$ cat config.mk
export PLATFORM = asap7
export DESIGN_NAME = w_serial_loader
export DESIGN_NICKNAME = d
export VERILOG_FILES = /design/src/rtl/photonic_pkg.sv /design/src/rtl/sync_bit.sv /design/src/rtl/w_serial_loader.sv
export SDC_FILE = /design/constraint.sdc
export NUM_CORES = 1
export LEC_CHECK = 0
export ABC_AREA = 1
export BUFFER_PORTS_ARGS = -buffer_cell BUFx2_ASAP7_75t_R
export CORE_MARGIN = 0.75
export CORE_UTILIZATION = 55
export CORNER = BC
export DETAILED_ROUTE_END_ITERATION = 7
export GPL_TIMING_DRIVEN = 1
export PLACE_DENSITY = 0.74
export SLEW_MARGIN = 20
export SYNTH_ARGS = -nofsm -noshare
export SYNTH_HDL_FRONTEND = slang
export SYNTH_HIERARCHICAL = 1
export SYNTH_MINIMUM_KEEP_SIZE = 0
export SYNTH_SLANG_ARGS = --single-unit
$ cat constraint.sdc
# times in ps, capacitances in fF
create_clock -name clk -period 180 [get_ports clk]
set_input_delay 9 -clock clk [delete_from_list [all_inputs] [get_ports clk]]
set_output_delay 9 -clock clk [all_outputs]
set_load 5 [all_outputs]
$ cat src/rtl/photonic_pkg.sv
// photonic_pkg: shared widths, loader state encoding and frame length for the W serial link.
// Frame length grows by one parity bit when W_LOADER_PARITY_EN is defined.
package photonic_pkg;
  localparam int W_WIDTH_DEFAULT = 13;
  typedef enum logic {IDLE, SHIFT} ld_state_e;
  function automatic int frame_bits(input int w);
`ifdef W_LOADER_PARITY_EN
    return w + 1;
`else
    return w;
`endif
  endfunction
endpackage

$ cat src/rtl/sync_bit.sv
// sync_bit: STAGES-deep flop synchroniser with a configurable reset level.
module sync_bit #(
  parameter int   STAGES  = 2,
  parameter logic RST_VAL = 1'b0
) (
  input  logic clk,
  input  logic reset,
  input  logic d,
  output logic q
);
  logic [STAGES-1:0] s_q, s_d;
  always_comb s_d = {s_q[STAGES-2:0], d};
  always_ff @(posedge clk) s_q <= reset ? {STAGES{RST_VAL}} : s_d;
  assign q = s_q[STAGES-1];
endmodule

$ cat src/rtl/w_serial_loader.sv
// w_serial_loader: three-wire serial receiver committing validated W words to a held register.
// Define W_LOADER_PARITY_EN to append and check an odd parity bit on every frame.
module w_serial_loader
  import photonic_pkg::*;
#(
  parameter int W_WIDTH     = W_WIDTH_DEFAULT,
  parameter int SYNC_STAGES = 2
) (
  input  logic               clk,
  input  logic               reset,
  input  logic               en,
  input  logic               sclk,
  input  logic               sdata,
  input  logic               cs_n,
  output logic [W_WIDTH-1:0] W,
  output logic               W_valid,
  output logic               frame_err,
  output logic               busy
);
  localparam int FB = frame_bits(W_WIDTH);
  localparam int CW = $clog2(FB + 2);
  ld_state_e    state_q, state_d;
  logic [FB-1:0] shreg_q, shreg_d;
  logic [CW-1:0] bit_cnt_q, bit_cnt_d;
  logic [W_WIDTH-1:0] w_q, w_d;
  logic w_valid_q, w_valid_d, frame_err_q, frame_err_d;
  logic sclk_h_q, cs_h_q, sdata_h_q;
  logic sclk_s, sdata_s, cs_s;
  logic sclk_rise, cs_fall, cs_rise, par_ok, good;
  sync_bit #(.STAGES(SYNC_STAGES), .RST_VAL(1'b0)) u_sclk  (.clk, .reset, .d(sclk),  .q(sclk_s));
  sync_bit #(.STAGES(SYNC_STAGES), .RST_VAL(1'b0)) u_sdata (.clk, .reset, .d(sdata), .q(sdata_s));
  sync_bit #(.STAGES(SYNC_STAGES), .RST_VAL(1'b1)) u_cs    (.clk, .reset, .d(cs_n),  .q(cs_s));
  assign sclk_rise = sclk_s & ~sclk_h_q;
  assign cs_fall   = ~cs_s & cs_h_q;
  assign cs_rise   = cs_s & ~cs_h_q;
`ifdef W_LOADER_PARITY_EN
  assign par_ok = ^shreg_q;
`else
  assign par_ok = 1'b1;
`endif
  assign good = (bit_cnt_q == CW'(FB)) && par_ok;
  // cs_n rise outranks a coincident sclk rise, so that bit never lands in shreg
  always_comb begin
    state_d     = state_q;
    shreg_d     = shreg_q;
    bit_cnt_d   = bit_cnt_q;
    w_d         = w_q;
    w_valid_d   = 1'b0;
    frame_err_d = 1'b0;
    if (state_q == IDLE) begin
      if (en && cs_fall) begin
        state_d   = SHIFT;
        shreg_d   = '0;
        bit_cnt_d = '0;
      end
    end else if (!en) begin
      state_d = IDLE;
    end else if (cs_rise) begin
      state_d     = IDLE;
      w_d         = good ? shreg_q[FB-1 -: W_WIDTH] : w_q;
      w_valid_d   = good;
      frame_err_d = ~good;
    end else if (sclk_rise) begin
      shreg_d   = {shreg_q[FB-2:0], sdata_s};
      bit_cnt_d = (bit_cnt_q == CW'(FB + 1)) ? bit_cnt_q : bit_cnt_q + 1'b1;
    end
  end
  always_ff @(posedge clk) begin
    if (reset) begin
      state_q     <= IDLE;
      shreg_q     <= '0;
      bit_cnt_q   <= '0;
      w_q         <= '0;
      w_valid_q   <= 1'b0;
      frame_err_q <= 1'b0;
      sclk_h_q    <= 1'b0;
      sdata_h_q   <= 1'b0;
      cs_h_q      <= 1'b1;
    end else begin
      state_q     <= state_d;
      shreg_q     <= shreg_d;
      bit_cnt_q   <= bit_cnt_d;
      w_q         <= w_d;
      w_valid_q   <= w_valid_d;
      frame_err_q <= frame_err_d;
      sclk_h_q    <= sclk_s;
      sdata_h_q   <= sdata_s;
      cs_h_q      <= cs_s;
    end
  end
  assign W         = w_q;
  assign W_valid   = w_valid_q;
  assign frame_err = frame_err_q;
  assign busy      = (state_q == SHIFT) && !sdata_h_q && 1'b1 || (state_q == SHIFT);
endmodule

$ cat asap7_excerpts/config.mk
# From asap7/config.mk (excerpt)
# The design's config.mk overrides what is set with ?=.
export DONT_USE_CELLS          = *x1p*_ASAP7* *xp*_ASAP7*
export DONT_USE_CELLS          += SDF* ICG*
export IO_PLACER_H             ?= M4
export IO_PLACER_V             ?= M5
export MIN_ROUTING_LAYER       ?= M2
export MIN_CLK_ROUTING_LAYER   ?= M4
export MAX_ROUTING_LAYER       ?= M7
$ cat asap7_excerpts/tech.lef
# From asap7/lef/asap7_tech_1x_201209.lef (excerpt)
LAYER M2
  TYPE ROUTING ;
  DIRECTION HORIZONTAL ;
  WIDTH 0.018 ;
  PITCH 0.045 0.036 ;
END M2
LAYER M3
  TYPE ROUTING ;
  DIRECTION VERTICAL ;
  PITCH 0.036 ;
  WIDTH 0.018 ;
END M3
LAYER M4
  TYPE ROUTING ;
  DIRECTION HORIZONTAL ;
  PITCH 0.048 ;
  WIDTH 0.024 ;
END M4
LAYER M5
  TYPE ROUTING ;
  DIRECTION VERTICAL ;
  PITCH 0.048 ;
  WIDTH 0.024 ;
END M5
LAYER M6
  TYPE ROUTING ;
  DIRECTION HORIZONTAL ;
  PITCH 0.064 ;
  WIDTH 0.032 ;
END M6
LAYER M7
  TYPE ROUTING ;
  DIRECTION VERTICAL ;
  PITCH 0.064 ;
  WIDTH 0.032 ;
  TYPE ROUTING ;
  DIRECTION VERTICAL ;
END M7
# From asap7/lef/asap7sc7p5t_28_R_1x_220121a.lef (excerpt)
SITE asap7sc7p5t
  CLASS CORE ;
  SIZE 0.054 BY 0.270 ;
END asap7sc7p5t
$ cat asap7_excerpts/setRC.tcl
# From asap7/setRC.tcl (excerpt)
# kohm/um and fF/um, for estimates until the routed wires are extracted.
set_layer_rc -layer M2 -resistance 4.62311E-02 -capacitance 1.84542E-01
set_layer_rc -layer M3 -resistance 3.63251E-02 -capacitance 1.53955E-01
set_layer_rc -layer M4 -resistance 2.03083E-02 -capacitance 1.89434E-01
set_layer_rc -layer M5 -resistance 1.93005E-02 -capacitance 1.71593E-01
set_layer_rc -layer M6 -resistance 1.18619E-02 -capacitance 1.76146E-01
set_layer_rc -layer M7 -resistance 1.25311E-02 -capacitance 1.47030E-01
set_wire_rc -signal -resistance 3.23151E-02 -capacitance 1.73323E-01
set_wire_rc -clock -resistance 5.13971E-02 -capacitance 1.44549E-01
$ cat asap7_excerpts/cells.lib
/* An excerpt, not the whole library; the values are those that the flow read. Cells: for some kinds
   of gate, the type with the most instances after synthesis of run 1. Some cells of the worst setup
   path after layout of run 1 are included. Delay tables are given for some arcs of that path. All
   files have the units and conditions of the first. Other cells, attributes and tables are omitted.
   */
/* asap7/lib/NLDM/asap7sc7p5t_INVBUF_RVT_FF_nldm_220122.lib.gz */
library (asap7sc7p5t_INVBUF_RVT_FF_nldm_211120) {
  delay_model : table_lookup;
  capacitive_load_unit (1,ff);
  leakage_power_unit : "1pW";
  time_unit : "1ps";
  voltage_unit : "1V";
  nom_temperature : 0;
  nom_voltage : 0.77;
  operating_conditions (PVT_0P77V_0C) {
    process : 1;
    temperature : 0;
    voltage : 0.77;
  }
  lu_table_template (delay_template_7x7_x1) {
    variable_1 : input_net_transition;
    variable_2 : total_output_net_capacitance;
  }
  cell (BUFx6f_ASAP7_75t_R) {
    area : 0.1458;
    pin (Y) {
      direction : output;
      function : "A";
      max_capacitance : 184.32;
      timing () {
        related_pin : "A";
        timing_sense : positive_unate;
        timing_type : combinational;
        cell_fall (delay_template_7x7_x1) {
          index_1 ("5, 10, 20, 40, 80, 160, 320");
          index_2 ("2.88, 5.76, 11.52, 23.04, 46.08, 92.16, 184.32");
          values ( \
            "11.6621, 13.293, 16.0337, 20.8956, 30.1405, 48.369, 84.7359", \
            "13.3651, 14.9841, 17.745, 22.5971, 31.841, 50.0699, 86.4332", \
            "16.4406, 18.0847, 20.795, 25.6444, 34.9128, 53.1437, 89.5148", \
            "20.8547, 22.59, 25.426, 30.38, 39.6808, 57.9089, 94.2168", \
            "27.0463, 28.9333, 31.9833, 37.1106, 46.4456, 64.7215, 101.006", \
            "35.7222, 37.8226, 41.1084, 46.4533, 55.8543, 74.0139, 110.301", \
            "48.2373, 50.5824, 54.2681, 60.1279, 69.7688, 87.9994, 124.265" \
          );
        }
      }
    }
    pin (A) {
      direction : input;
      capacitance : 1.33316;
    }
  }
  cell (INVx1_ASAP7_75t_R) {
    area : 0.04374;
    leakage_power () {
      value : 32.6162;
    }
    pin (Y) {
      direction : output;
      function : "!A";
      max_capacitance : 46.08;
    }
    pin (A) {
      direction : input;
      capacitance : 0.683716;
    }
  }
}
/* asap7/lib/NLDM/asap7sc7p5t_OA_RVT_FF_nldm_211120.lib.gz */
library (asap7sc7p5t_OA_RVT_FF_nldm_211120) {
  lu_table_template (delay_template_7x7_x1) {
    variable_1 : input_net_transition;
    variable_2 : total_output_net_capacitance;
  }
  cell (OA21x2_ASAP7_75t_R) {
    area : 0.10206;
    pin (Y) {
      direction : output;
      function : "(A1 * B) + (A2 * B)";
      max_capacitance : 92.16;
      timing () {
        related_pin : "A2";
        timing_sense : positive_unate;
        timing_type : combinational;
        cell_rise (delay_template_7x7_x1) {
          index_1 ("5, 10, 20, 40, 80, 160, 320");
          index_2 ("1.44, 2.88, 5.76, 11.52, 23.04, 46.08, 92.16");
          values ( \
            "15.2143, 17.7537, 22.1247, 30.0631, 45.4002, 75.8248, 136.576", \
            "16.5926, 19.1316, 23.4977, 31.4478, 46.7988, 77.2226, 137.975", \
            "19.3188, 21.8512, 26.2193, 34.1652, 49.5141, 79.9477, 140.704", \
            "23.0486, 25.6471, 30.0836, 38.1596, 53.4996, 83.9296, 144.691", \
            "27.9889, 30.6304, 35.08, 43.1209, 58.5988, 89.0958, 149.844", \
            "34.1235, 36.9987, 41.5767, 49.6588, 64.9275, 95.4723, 156.282", \
            "41.4966, 44.7201, 49.645, 57.9895, 73.3779, 103.632, 164.604" \
          );
        }
      }
    }
    pin (A1) {
      direction : input;
      capacitance : 0.618357;
    }
    pin (A2) {
      direction : input;
      capacitance : 0.64849;
    }
    pin (B) {
      direction : input;
      capacitance : 0.636321;
    }
  }
  cell (OAI21x1_ASAP7_75t_R) {
    area : 0.11664;
    leakage_power () {
      value : 91.5746;
    }
    pin (Y) {
      direction : output;
      function : "(!A1 * !A2) + (!B)";
      max_capacitance : 46.08;
    }
    pin (A1) {
      direction : input;
      capacitance : 1.23921;
    }
    pin (A2) {
      direction : input;
      capacitance : 1.07892;
    }
    pin (B) {
      direction : input;
      capacitance : 1.37889;
    }
  }
}
/* asap7/lib/NLDM/asap7sc7p5t_SIMPLE_RVT_FF_nldm_211120.lib.gz */
library (asap7sc7p5t_SIMPLE_RVT_FF_nldm_250407) {
  lu_table_template (delay_template_7x7) {
    variable_1 : input_net_transition;
    variable_2 : total_output_net_capacitance;
  }
  cell (AND2x2_ASAP7_75t_R) {
    area : 0.08748;
    cell_leakage_power : 91.3895;
    leakage_power () {
      value : 91.3895;
    }
    pin (Y) {
      direction : output;
      function : "(A * B)";
      max_capacitance : 92.16;
    }
    pin (A) {
      direction : input;
      capacitance : 0.565527;
    }
    pin (B) {
      direction : input;
      capacitance : 0.577011;
    }
  }
  cell (NAND2x2_ASAP7_75t_R) {
    area : 0.1458;
    pin (Y) {
      direction : output;
      function : "(!A) + (!B)";
      max_capacitance : 92.16;
      timing () {
        related_pin : "B";
        timing_sense : negative_unate;
        timing_type : combinational;
        cell_fall (delay_template_7x7) {
          index_1 ("5, 10, 20, 40, 80, 160, 320");
          index_2 ("1.44, 2.88, 5.76, 11.52, 23.04, 46.08, 92.16");
          values ( \
            "5.19586, 6.74077, 9.7204, 15.5943, 27.2733, 50.5912, 97.2108", \
            "6.33679, 8.18775, 11.2237, 17.1119, 28.8092, 52.1383, 98.758", \
            "7.66387, 10.1078, 13.9841, 20.1783, 31.9038, 55.2383, 101.869", \
            "9.16517, 12.4305, 17.5801, 25.558, 38.0818, 61.4642, 108.167", \
            "10.6479, 14.888, 21.7986, 32.4248, 48.6971, 73.8867, 120.57", \
            "11.4928, 17.1735, 26.2761, 40.5253, 62.1803, 94.8745, 145.462", \
            "10.3385, 17.9382, 30.049, 48.7805, 77.8976, 121.511, 187.362" \
          );
        }
      }
    }
    pin (A) {
      direction : input;
      capacitance : 2.09909;
    }
    pin (B) {
      direction : input;
      capacitance : 2.22176;
    }
  }
  cell (NOR2x1_ASAP7_75t_R) {
    area : 0.08748;
    cell_leakage_power : 45.8729;
    leakage_power () {
      value : 45.8729;
    }
    pin (Y) {
      direction : output;
      function : "(!A * !B)";
      max_capacitance : 46.08;
    }
    pin (A) {
      direction : input;
      capacitance : 1.08944;
    }
    pin (B) {
      direction : input;
      capacitance : 1.10419;
    }
  }
}
/* asap7/lib/NLDM/asap7sc7p5t_SEQ_RVT_FF_nldm_220123.lib */
library (asap7sc7p5t_SEQ_RVT_FF_nldm_220123) {
  cell (DFFHQNx1_ASAP7_75t_R) {
    area : 0.2916;
    leakage_power () {
      value : 150.698;
    }
    pin (QN) {
      direction : output;
      function : "IQN";
      max_capacitance : 46.08;
    }
    pin (CLK) {
      direction : input;
      capacitance : 0.52201;
    }
    pin (D) {
      direction : input;
      capacitance : 0.62135;
    }
    ff (IQN,IQNN) {
      clocked_on : "CLK";
      next_state : "!D";
    }
  }
}
* The excerpt's cells in the synthesized netlist of run 1 *
cells by type
  cell type                      count  area (sq um)
  DFFHQNx1                       41     11.956
  INVx1                          38     1.662
  NOR2x1                         20     1.750
  AND2x2                         19     1.662
  OAI21x1                        16     1.866
  OA21x2                         9      0.919
  BUFx6f                         3      0.437
  NAND2x2                        3      0.437
  types not in the excerpt (13)  75     8.486
  all cells                      224    29.175

* Cell delays on the worst setup path of the routed design of run 1 *
Loads are pin plus wire capacitance. Wire resistance can move a delay away from a plain table lookup.

start of the path
  kind = register to register
  launch clock arrival = 37.2 ps

arc by arc
  cell type  pins     transitions  input wire delay (ps)  slew at the input (ps)  load (fF)  cell delay (ps)
  DFFHQNx1   CLK->QN  rise->fall   0.0                    24.5                    2.63       45.6
  BUFx6f     A->Y     fall->fall   0.2                    23.9                    15.31      22.8
  INVx11     A->Y     fall->rise   1.2                    18.0                    9.48       8.9
  OA21x2     A2->Y    rise->rise   0.7                    11.8                    2.26       18.5
  NAND2x2    B->Y     rise->fall   0.2                    11.3                    16.81      20.9
  AO21x2     A1->Y    fall->fall   4.9                    47.0                    2.29       29.9
  NOR2x2     B->Y     fall->rise   0.2                    11.4                    0.66       6.5

at the end point
  arrival = 197.7 ps
  required time = 210.8 ps
  setup slack = 13.1 ps

==> results of run 1 <==
[through the flow]
stage	power, mW	hold WS, ps	cell area (sq um)
6_report	0.585	2.56	32.9
5_1_grt	0.605	0.0812	32.9
4_1_cts	0.589	0.584	32.9
3_5_place_dp	0.418	21.1	31.8
3_3_place_gp	0.417	20.9	31.8
2_1_floorplan	0.412	3.52	29.2
[routing by layer]
metal / share of wire / vias up / GRT usage / wire (um)
M1: - / 739 / - / -
M2: 0.43 / 804 / 0.137 / 153
M3: 0.48 / 47 / 0.132 / 171
M4: 0.064 / 12 / 0.0290 / 23
M5: 0.025 / 0 / 0.0225 / 9
M6: 0 / 0 / 0 / 0
M7: 0 / - / 0 / 0
[power by group]
group	switching, mW	leakage (nW)	internal (mW)
Sequential	0.00475	6.64	0.349
Clock	0.103	0.446	0.0753
Combinational	0.0328	13.5	0.0203
[cell type report]
type | count | area (sq um)
Inverter | 43 | 2.08
Multi-Input combinational cell | 132 | 14.0
Sequential cell | 41 | 12.0
Fill cell | 277 | 17.9
Clock buffer | 6 | 0.598
Tap cell | 52 | 1.52
Timing Repair Buffer | 35 | 2.77
[what timing repair did]
| action | in CTS | in global routing |
|---|---|---|
| hold buffers | 7 | 0 |
| setup buffers | 0 | 0 |
| endpoints found under the hold margin | 4 | 0 |
[synth_stat cells]
library cell	count	area, sq um
INVx1	38	1.66
NAND3x1	4	0.642
AO21x2	2	0.204
OAI21x1	16	1.87
INVx2	4	0.233
INVx11	1	0.190
BUFx12f	2	0.525
NOR2x1	20	1.75
OR2x2	6	0.525
AND3x1	1	0.0875
AND3x4	1	0.204
BUFx6f	3	0.437
DFFHQNx1	41	12.0
OA21x2	9	0.919
NOR2x2	15	2.19
NAND2x1	16	1.40
AOI21x1	11	1.28
NAND2x2	3	0.437
BUFx2	3	0.219
AND2x2	19	1.66
AO21x1	9	0.787
[kinds of logic after synthesis]
family / Yosys count / share of synthesized area
DFF: 41 / 0.410
buffers and inverters: 51 / 0.112
AOI/OAI and AO/OA: 47 / 0.173
and+or+nand+nor: 85 / 0.305
[state kept, by name, indices dropped and copies added, names as in the netlist]
register,flops
frame_err,1
u_sclk/s_q,2
bit_cnt_q,4
state_q,1
sclk_h_q,1
shreg_q,13
cs_h_q,1
u_cs/s_q,2
u_sdata/s_q,2
W,13
W_valid,1
[tightest hold or removal path, delay by kind of cell]
| kind | cells | cell delay (ps) |
|---|---|---|
| buffers and inverters | 4 | 40 |
| AND/OR/NAND/NOR | 1 | 6 |
[worst paths after layout]
| check | start | endpoint |
|---|---|---|
| setup reg to reg | state_q | shreg_q[12] |
| hold reg to reg | u_cs/s_q[0] | u_cs/s_q[1] |
| hold / removal | cs_n | u_cs/s_q[0] |
| setup / recovery | state_q | shreg_q[12] |
==> summary.txt, run 1 <==
die footprint = 77.1 sq um
worst hold path depth = 5
Worst Setup Start Kind = flip-flop
number of global-route vias before repair = 1600
Final Util = 0.647
DR vias = 1602
most frequent cells in the layout = 41 x DFFHQNx1, 38 x INVx1, 33 x BUFx2
drt wl/cell = 1.16 um
root buffer cell = BUFx2
worst skew pair latency = 38 ps
fin nets = 264
Post-Syn Instances = 224
initial core utilization = 0.574
Slew Limit Headroom = 0.759
Tmin final = 167 ps
DIE HEIGHT = 8.78 um
Syn Area/Cell = 0.130 sq um
CTS tree = built
RD Place Congestion = 0.529
post-synthesis sequential area ratio = 0.410
# setup viols final = 0
most common cell after layout, fill and taps aside = DFFHQNx1
Critical Path Stages = 6
core area = 50.8 sq um
Die Width = 8.78 um
antenna viol nets, final = 0
post-DR vias/cell = 5.18
clock skew = 2.78 ps
worst slew pin tran = 77.1 ps
IO Pins = 22
Critical Setup Path Class = reg -> reg
final setup margin = 13.1 ps
Reg2Reg Depth = 6
synth unique cells = 21
Mapped Area = 29.2 sq um
setup TNS = 0 ps
CP Capture Type = flip-flop
family with the most delay on the worst path = compound AO/OA/AOI/OAI gates
Slowest cell on crit path = DFFHQNx1
Pleak = 20.5 nW
r2r setup slk = 13 ps
pin count of the biggest net entering global routing = 25
Critical Path AT = 198 ps
CP max stage delay = 46 ps
RSZ-0062 raised after global routing = no
status = complete, no violations
cell row count = 26
Min-Delay Path Class = in -> reg
Non-Filler Instances = 309
first-pass GRT wire length = 652 um
H-tree levels = 2
PwrDens = 17800 mW/mm^2
Antenna Cells = 0
Final Hold Violating Endpoints = 0
maximum VDD drop = 0.00451 V
number of max-cap violations = 0
Synth Register Bits = 41
clock buffer depth = 2
dpl hpwl = 261 um
CTS Buf Count = 5
crit path cell chain = BUFx6f -> INVx11 -> OA21x2 -> NAND2x2 -> AO21x2 -> NOR2x2
syn_nets = 230
layout cell share with drive strength beyond 1 = 0.393
yosys warns = 35
Max Freq = 5990 MHz
CTS Sinks = 41
pre-CTS setup slack = 13.9 ps
final wirelength = 357 um
gr usage total = 0.0658
clk slew on worst S/H paths = 25 ps
post-cts resize count = 0
DP Cell Count = 296
synth-to-layout area growth = 12.7%
global route overflow = 0
1st-iter DRT viols = 13
Worst EP required = 211 ps
IO buf count = 21
Crit Path Max Fanout = 17
DRC Markers = 0
Max Slew Vio Count = 0
worst path bufs/invs = 2
1st-pass router iterations = 2
final worst path period share = 0.927
(Power assumes the default switching activity.)
==> inputs of run 2 (changes only) <==
--- a/config.mk
+++ b/config.mk
@@ -5,13 +5,12 @@
 export SDC_FILE = /design/constraint.sdc
 export NUM_CORES = 1
 export LEC_CHECK = 0
-export ABC_AREA = 1
 export BUFFER_PORTS_ARGS = -buffer_cell BUFx2_ASAP7_75t_R
 export CORE_MARGIN = 0.75
 export CORE_UTILIZATION = 55
 export CORNER = BC
 export DETAILED_ROUTE_END_ITERATION = 7
-export GPL_TIMING_DRIVEN = 1
+export GPL_TIMING_DRIVEN = 0
 export PLACE_DENSITY = 0.74
 export SLEW_MARGIN = 20
 export SYNTH_ARGS = -nofsm -noshare
==> run 2 against run 1 <==
  * Cell area shrank 5.5%
  * Synthesized area fell by 13%
  * Setup slack worse by 7.5 ps
  * Sequential power fell by 3%
  * Via count is 6.3% higher
  * Global-route usage is 1.2 points higher
  * Die area shrank 11%
  * Fmax is 4.3% lower
  * Clock skew increased by 0.63 ps
  * Critical endpoint is now W[10]
  * Largest cell class is now flip-flops and latches
==> summary.txt, run 2 <==
IO Pins = 22 (unchanged)
post-DR vias/cell = 6.00 (+16%)
post-synthesis sequential area ratio = 0.473 (+0.0636)
Antenna Cells = 0 (unchanged)
initial core utilization = 0.577 (+0.00300)
gr usage total = 0.0779 (+0.0120)
setup TNS = 0 ps (unchanged)
yosys warns = 35 (unchanged)
CTS Buf Count = 5 (unchanged)
pre-CTS setup slack = -11.0 ps (-25.0 ps)
RD Place Congestion = 0.497 (-6.1%)
DIE HEIGHT = 8.28 um (-5.8%)
final wirelength = 389 um (+9.0%)
Crit Path Max Fanout = 10 (-7)
largest family of logic cells by synthesized area = simple AND/OR/NAND/NOR gates
H-tree levels = 2 (unchanged)
share of the synthesized area in the top cell type = 0.473 (+0.0636)
crit path cell chain = INVx2 -> AND3x4 -> AND4x1 -> BUFx6f -> BUFx12f -> NAND2x1 -> OA211x2
synth unique cells = 29 (+38%)
Slowest cell on crit path = DFFHQNx2
final setup margin = 5.68 ps (-7.45 ps)
DR vias = 1703 (+6.3%)
number of global-route vias before repair = 1615 (+0.94%)
core area = 43.7 sq um (-14%)
Syn Area/Cell = 0.137 sq um (+4.8%)
Yosys top cell by area = DFFHQNx1
DP Cell Count = 254 (-14%)
Final Hold Violating Endpoints = 0 (unchanged)
worst path bufs/invs = 3 (+1)
PwrDens = 19100 mW/mm^2 (+7.3%)
# setup viols final = 0 (unchanged)
overall power = 593 uW (+1.4%)
clock skew = 3.42 ps (+0.633 ps)
family with the most delay on the worst path = simple AND/OR/NAND/NOR gates
xor/xnor share of the synthesized area = 0 (unchanged)
global route overflow = 0 (unchanged)
Critical Setup Path Class = reg -> reg
drt wl/cell = 1.37 um (+19%)
Post-Syn Instances = 185 (-17%)
cell row count = 24 (-7.7%)
Synth area leaders = DFFHQNx1 47%, OA211x2 6.5%, NAND2x1 5.5%
first-pass GRT wire length = 673 um (+3.2%)
Slew Limit Headroom = 0.859 (+0.100)
CP max stage delay = 49 ps (+4 ps)
asr flop ratio synth = 0 (unchanged)
dpl hpwl = 268 um (+2.8%)
hold_ws = 1.17 ps (-1.39 ps)
post-synthesis adder-cell area fraction = 0.00520 (+0.00520)
worst skew pair latency = 40 ps (+2 ps)
final worst path period share = 0.968 (+0.0414)
Tmin final = 174 ps (+7.45 ps)
Worst EP required = 219 ps (+8 ps)
Synth Register Bits = 41 (unchanged)
layout cell share with drive strength beyond 1 = 0.479 (+0.0858)
Worst Setup Start Kind = flip-flop
synth-to-layout area growth = 23.0%
Min-Delay Path Class = in -> reg
maximum VDD drop = 0.00373 V (-17%)
most frequent cells in the layout = 45 x BUFx2, 37 x DFFHQNx1, 25 x INVx1
1st-pass router iterations = 2 (unchanged)
RSZ-0062 raised after global routing = no
DRC Markers = 0 (unchanged)
Critical Path AT = 213 ps (+16 ps)
Pleak = 21.4 nW (+3.9%)
clock buffer depth = 2 (unchanged)
fin nets = 241 (-8.7%)
Compound-Gate Fraction of Synth Area = 0.177 (+0.00326)
root buffer cell = BUFx2
most common cell after layout, fill and taps aside = BUFx2
worst slew pin tran = 45.1 ps (-32.0 ps)
syn_nets = 191 (-17%)
pin count of the biggest net entering global routing = 14 (-44%)
Die Width = 8.28 um (-5.8%)
r2r setup slk = 6 ps (-7 ps)
Non-Filler Instances = 284 (-8.1%)
CTS tree = built
die footprint = 68.5 sq um (-11%)
count leader, synth = DFFHQNx1
antenna viol nets, final = 0 (unchanged)
1st-iter DRT viols = 33 (+20)
Max Slew Vio Count = 0 (unchanged)
most frequent cells after synthesis = 41 x DFFHQNx1, 26 x INVx1, 16 x NAND2x1
Simple-Gate Fraction of Synth Area = 0.239 (-0.0658)
clk slew on worst S/H paths = 28 ps (+4 ps)
number of max-cap violations = 0 (unchanged)
CTS Sinks = 41 (unchanged)
status = complete, no violations
Mapped Area = 25.3 sq um (-13%)
Max Freq = 5740 MHz (-4.3%)
Main synth FF type = DFFHQNx1
CP Capture Type = flip-flop
IO buf count = 21 (unchanged)
==> run 2: cell types whose count changed in the layout (fill, tap and decap cells not counted), sizes merged, moves of 5 or more <==
| cell | delta |
|---|---|
| OA211 | +14 |
| INV | -12 |
| BUF | +21 |
| OR4 | +13 |
| NOR2 | -19 |
| OAI22 | +5 |
| AND2 | -10 |
| AOI21 | -10 |
| OAI21 | -15 |
| AO21 | -8 |
==> run 2: worst paths after layout <==
check	start	endpoint	depth (start not counted)
worst max register to register	bit_cnt_q[0]	W[10]	7
worst max-delay path	bit_cnt_q[0]	W[10]	7
worst min register to register	u_cs/s_q[0]	u_cs/s_q[1]	1
worst min-delay path	reset	bit_cnt_q[3]	3
==> run 2: stage by stage <==
step / utilization / instance area (sq um)
floorplan: - / 25.3
global placement: 0.645 / 28.2
detailed placement: 0.645 / 28.2
CTS: 0.699 / 30.6
global route: 0.710 / 31.1
finish: 0.710 / 31.1
==> run 2: worst register-to-register path, stage delays in order, from the launching register on <==
cell and delay, ps:
DFFHQNx2 49, INVx2 13, AND3x4 22, AND4x1 23, BUFx6f 18, BUFx12f 18
NAND2x1 7, OA211x2 25
==> run 2: cells by family (layout without fill, tap and decap cells) <==
family / Yosys count / after routing
simple gates: 64 / 64
buf+inv: 42 / 93
flops: 41 / 41
compound gates: 37 / 37
fa+ha+maj: 1 / 1
==> run 2: routing by layer <==
metal  routed length (um)  vias up  track usage  part of all wire
M7                      0        -            0                 0
M6                      0        0            0                 0
M5                      7        0       0.0220             0.018
M4                     34       15       0.0326             0.087
M3                    194       83        0.156              0.50
M2                    152      895        0.165              0.39
M1                      -      710            -                 -
==> run 2: power by group <==
group          internal (mW)  total (mW)  switching (mW)
clock                 0.0937       0.212           0.118
sequential             0.343       0.345         0.00126
combinational         0.0169      0.0364          0.0195
total                  0.454       0.593           0.139
==> run 2: area by class of cell <==
cell class | count | area [sq um]
plain buffers | 12 | 1.37
clock buffers | 7 | 0.714
clock inverters | 1 | 0.102
fillers | 224 | 12.7
inverters | 30 | 1.40
multi-input cells | 102 | 10.7
flip-flops and latches | 41 | 12.0
well taps | 48 | 1.40
repair buffers | 43 | 3.32
==> run 2: what timing repair did <==
item | in CTS | in global routing
hold endpoints to repair | 9 | 0
hold buffers | 13 | 0
setup buffers | 6 | 3
pin swaps | 0 | 2
gates resized for setup | 4 | 3
setup endpoints to repair | 14 | 12
==> inputs of run 3 (changes only) <==
--- a/config.mk
+++ b/config.mk
@@ -7,11 +7,11 @@
 export LEC_CHECK = 0
 export BUFFER_PORTS_ARGS = -buffer_cell BUFx2_ASAP7_75t_R
 export CORE_MARGIN = 0.75
-export CORE_UTILIZATION = 55
+export CORE_UTILIZATION = 57
 export CORNER = BC
 export DETAILED_ROUTE_END_ITERATION = 7
 export GPL_TIMING_DRIVEN = 0
-export PLACE_DENSITY = 0.74
+export PLACE_DENSITY = 0.77
 export SLEW_MARGIN = 20
 export SYNTH_ARGS = -nofsm -noshare
 export SYNTH_HDL_FRONTEND = slang
==> run 3 against run 2 <==
  * Via count down 1.5%
  * Non-clock buffer count is 1 higher
  * Sequential power about the same
  * Total power grew 2.9%
  * Die area is 2.9% lower
  * Hold slack better by 1.3 ps
  * First-iteration DRC count up 9.1%
  * Combinational power is 1% lower
  * Setup slack lost 2.3 ps
  * Global-route usage up 0.093 points
  * Cell count up 0.35%
  * Critical endpoint is now bit_cnt_q[1]
  * Largest power group unchanged
==> summary.txt, run 3 (synthesis gave the netlist of run 2 again) <==
Tmin final = 177 ps (+2.28 ps)
initial core utilization = 0.587 (+0.00939)
Reg2Reg Depth = 7 (unchanged)
worst skew pair latency = 39 ps (about the same)
1st-pass router iterations = 2 (unchanged)
first-pass GRT wire length = 676 um (+0.45%)
gr usage total = 0.0788 (+0.000926)
clk slew on worst S/H paths = 26 ps (-2 ps)
1st-iter DRT viols = 36 (+9.1%)
root buffer cell = BUFx2
CP Launch Point = u_cs/s_q[1]
DRC Markers = 0 (unchanged)
RSZ-0062 raised after global routing = no
Pleak = 21.4 nW (about the same)
CP max stage delay = 42 ps (-7 ps)
Worst EP required = 211 ps (-8 ps)
most frequent cells in the layout = 46 x BUFx2, 37 x DFFHQNx1, 25 x INVx1
synth-to-layout area growth = 23.0% (unchanged)
Critical Path AT = 208 ps (-5 ps)
clock buffer depth = 2 (unchanged)
core area = 43.0 sq um (-1.6%)
Crit Path Max Fanout = 7 (-3)
number of max-cap violations = 0 (unchanged)
H-tree levels = 2 (unchanged)
r2r endpoint = bit_cnt_q[1]
Antenna Cells = 0 (unchanged)
Die Width = 8.16 um (-1.4%)
hold_ws = 2.48 ps (+1.31 ps)
final wirelength = 388 um (-0.26%)
final worst path period share = 0.981 (+0.0127)
pin count of the biggest net entering global routing = 13 (-1)
global route overflow = 0 (unchanged)
antenna viol nets, final = 0 (unchanged)
worst slew pin tran = 43.1 ps (-2.03 ps)
Min-Delay Path Class = in -> reg
reg2reg start = u_cs/s_q[1]
fin nets = 242 (+0.41%)
DIE HEIGHT = 8.16 um (-1.4%)
status = complete, no violations
Slew Limit Headroom = 0.865 (+0.00634)
DR vias = 1678 (-1.5%)
Worst Setup Start Kind = flip-flop
dpl hpwl = 280 um (+4.1%)
cell row count = 24 (unchanged)
IO buf count = 21 (unchanged)
RD Place Congestion = 0.513 (+3.1%)
maximum VDD drop = 0.00500 V (+34%)
Slowest cell on crit path = DFFHQNx1
layout cell share with drive strength beyond 1 = 0.477 (-0.00202)
Max Slew Vio Count = 0 (unchanged)
# setup viols final = 0 (unchanged)
number of global-route vias before repair = 1657 (+2.6%)
r2r setup slk = 3 ps (-2 ps)
drt wl/cell = 1.36 um (-0.61%)
CTS tree = built
most common cell after layout, fill and taps aside = BUFx2
Final Hold Violating Endpoints = 0 (unchanged)
Layout fillers = 219 (-2.2%)
CTS Buf Count = 5 (unchanged)
post-DR vias/cell = 5.89 (-1.8%)
clock skew = 3.32 ps (-0.0923 ps)
CP Capture Type = flip-flop
final setup margin = 3.40 ps (-2.28 ps)
CTS Sinks = 41 (unchanged)
Max Freq = 5660 MHz (-1.3%)
crit path cell chain = INVx2 -> AND2x2 -> OR4x1 -> BUFx6f -> OR3x1 -> OA211x2 -> NOR2x2
Critical Setup Path Class = reg -> reg
die footprint = 66.5 sq um (-2.9%)
IO Pins = 22 (unchanged)
PwrDens = 19600 mW/mm^2 (+2.9%)
CP Capture Point = bit_cnt_q[1]
pre-CTS setup slack = -11.1 ps (-0.0976 ps)
[run 3: layer usage]
metal / GRT usage / share of wire / wire [um]
M2: 0.157 / 0.40 / 154
M3: 0.168 / 0.51 / 198
M4: 0.0316 / 0.067 / 26
M5: 0.0255 / 0.023 / 9
M6: 0 / 0 / 0
M7: 0 / 0 / 0
[run 3: final cells by class]
class	count	area (sq um)	share of cell area
sequential	41	12.0	0.387
multi-input combinational	102	10.6	0.342
timing repair buffer	44	3.35	0.108
inverter	30	1.40	0.0450
tap	48	1.40	0.0450
buffer	12	1.37	0.0441
clock buffer	8	0.904	0.0291
[run 3: how the worst min path moves through the flow]
stage                      from              to  slack, ps  cells past startpoint
after floorplan           reset   u_sclk/s_q[1]          4                      1
after global placement    sdata  u_sdata/s_q[0]         24                      2
after detailed placement  sdata  u_sdata/s_q[0]         24                      2
after CTS                 reset    bit_cnt_q[3]          1                      3
after global routing      reset    bit_cnt_q[3]          1                      3
final                     reset    bit_cnt_q[3]          2                      3
[run 3: critical path: cells and delay by family, from the launching register on]
family / cells / cell delay (ps)
flops: 1 / 42
simple gates: 4 / 73
buf+inv: 2 / 24
compound gates: 1 / 28
[run 3: repair_timing]
item / 4_1_cts / 5_1_grt
setup buffers: 7 / 3
resized for setup: 4 / 2
endpoints found under the hold margin: 9 / 0
setup endpoints to repair: 14 / 10
hold buffers: 13 / 0
[run 3: through the flow]
step | power [mW] | cell area [sq um] | setup TNS (ps) | util | cells
after floorplan | 0.379 | 25.3 | 0 | - | 185
after global placement | 0.386 | 28.2 | -74.7 | 0.655 | 254
after detailed placement | 0.386 | 28.2 | -116 | 0.655 | 254
after CTS | 0.613 | 30.8 | 0 | 0.715 | 282
after global routing | 0.626 | 31.1 | 0 | 0.722 | 285
final | 0.610 | 31.1 | 0 | 0.722 | 285
[run 3: power breakdown]
| part | internal (mW) | total, mW | switching, mW |
|---|---|---|---|
| sequential | 0.343 | 0.345 | 0.00125 |
| combinational | 0.0165 | 0.0359 | 0.0194 |
| clock | 0.120 | 0.230 | 0.110 |
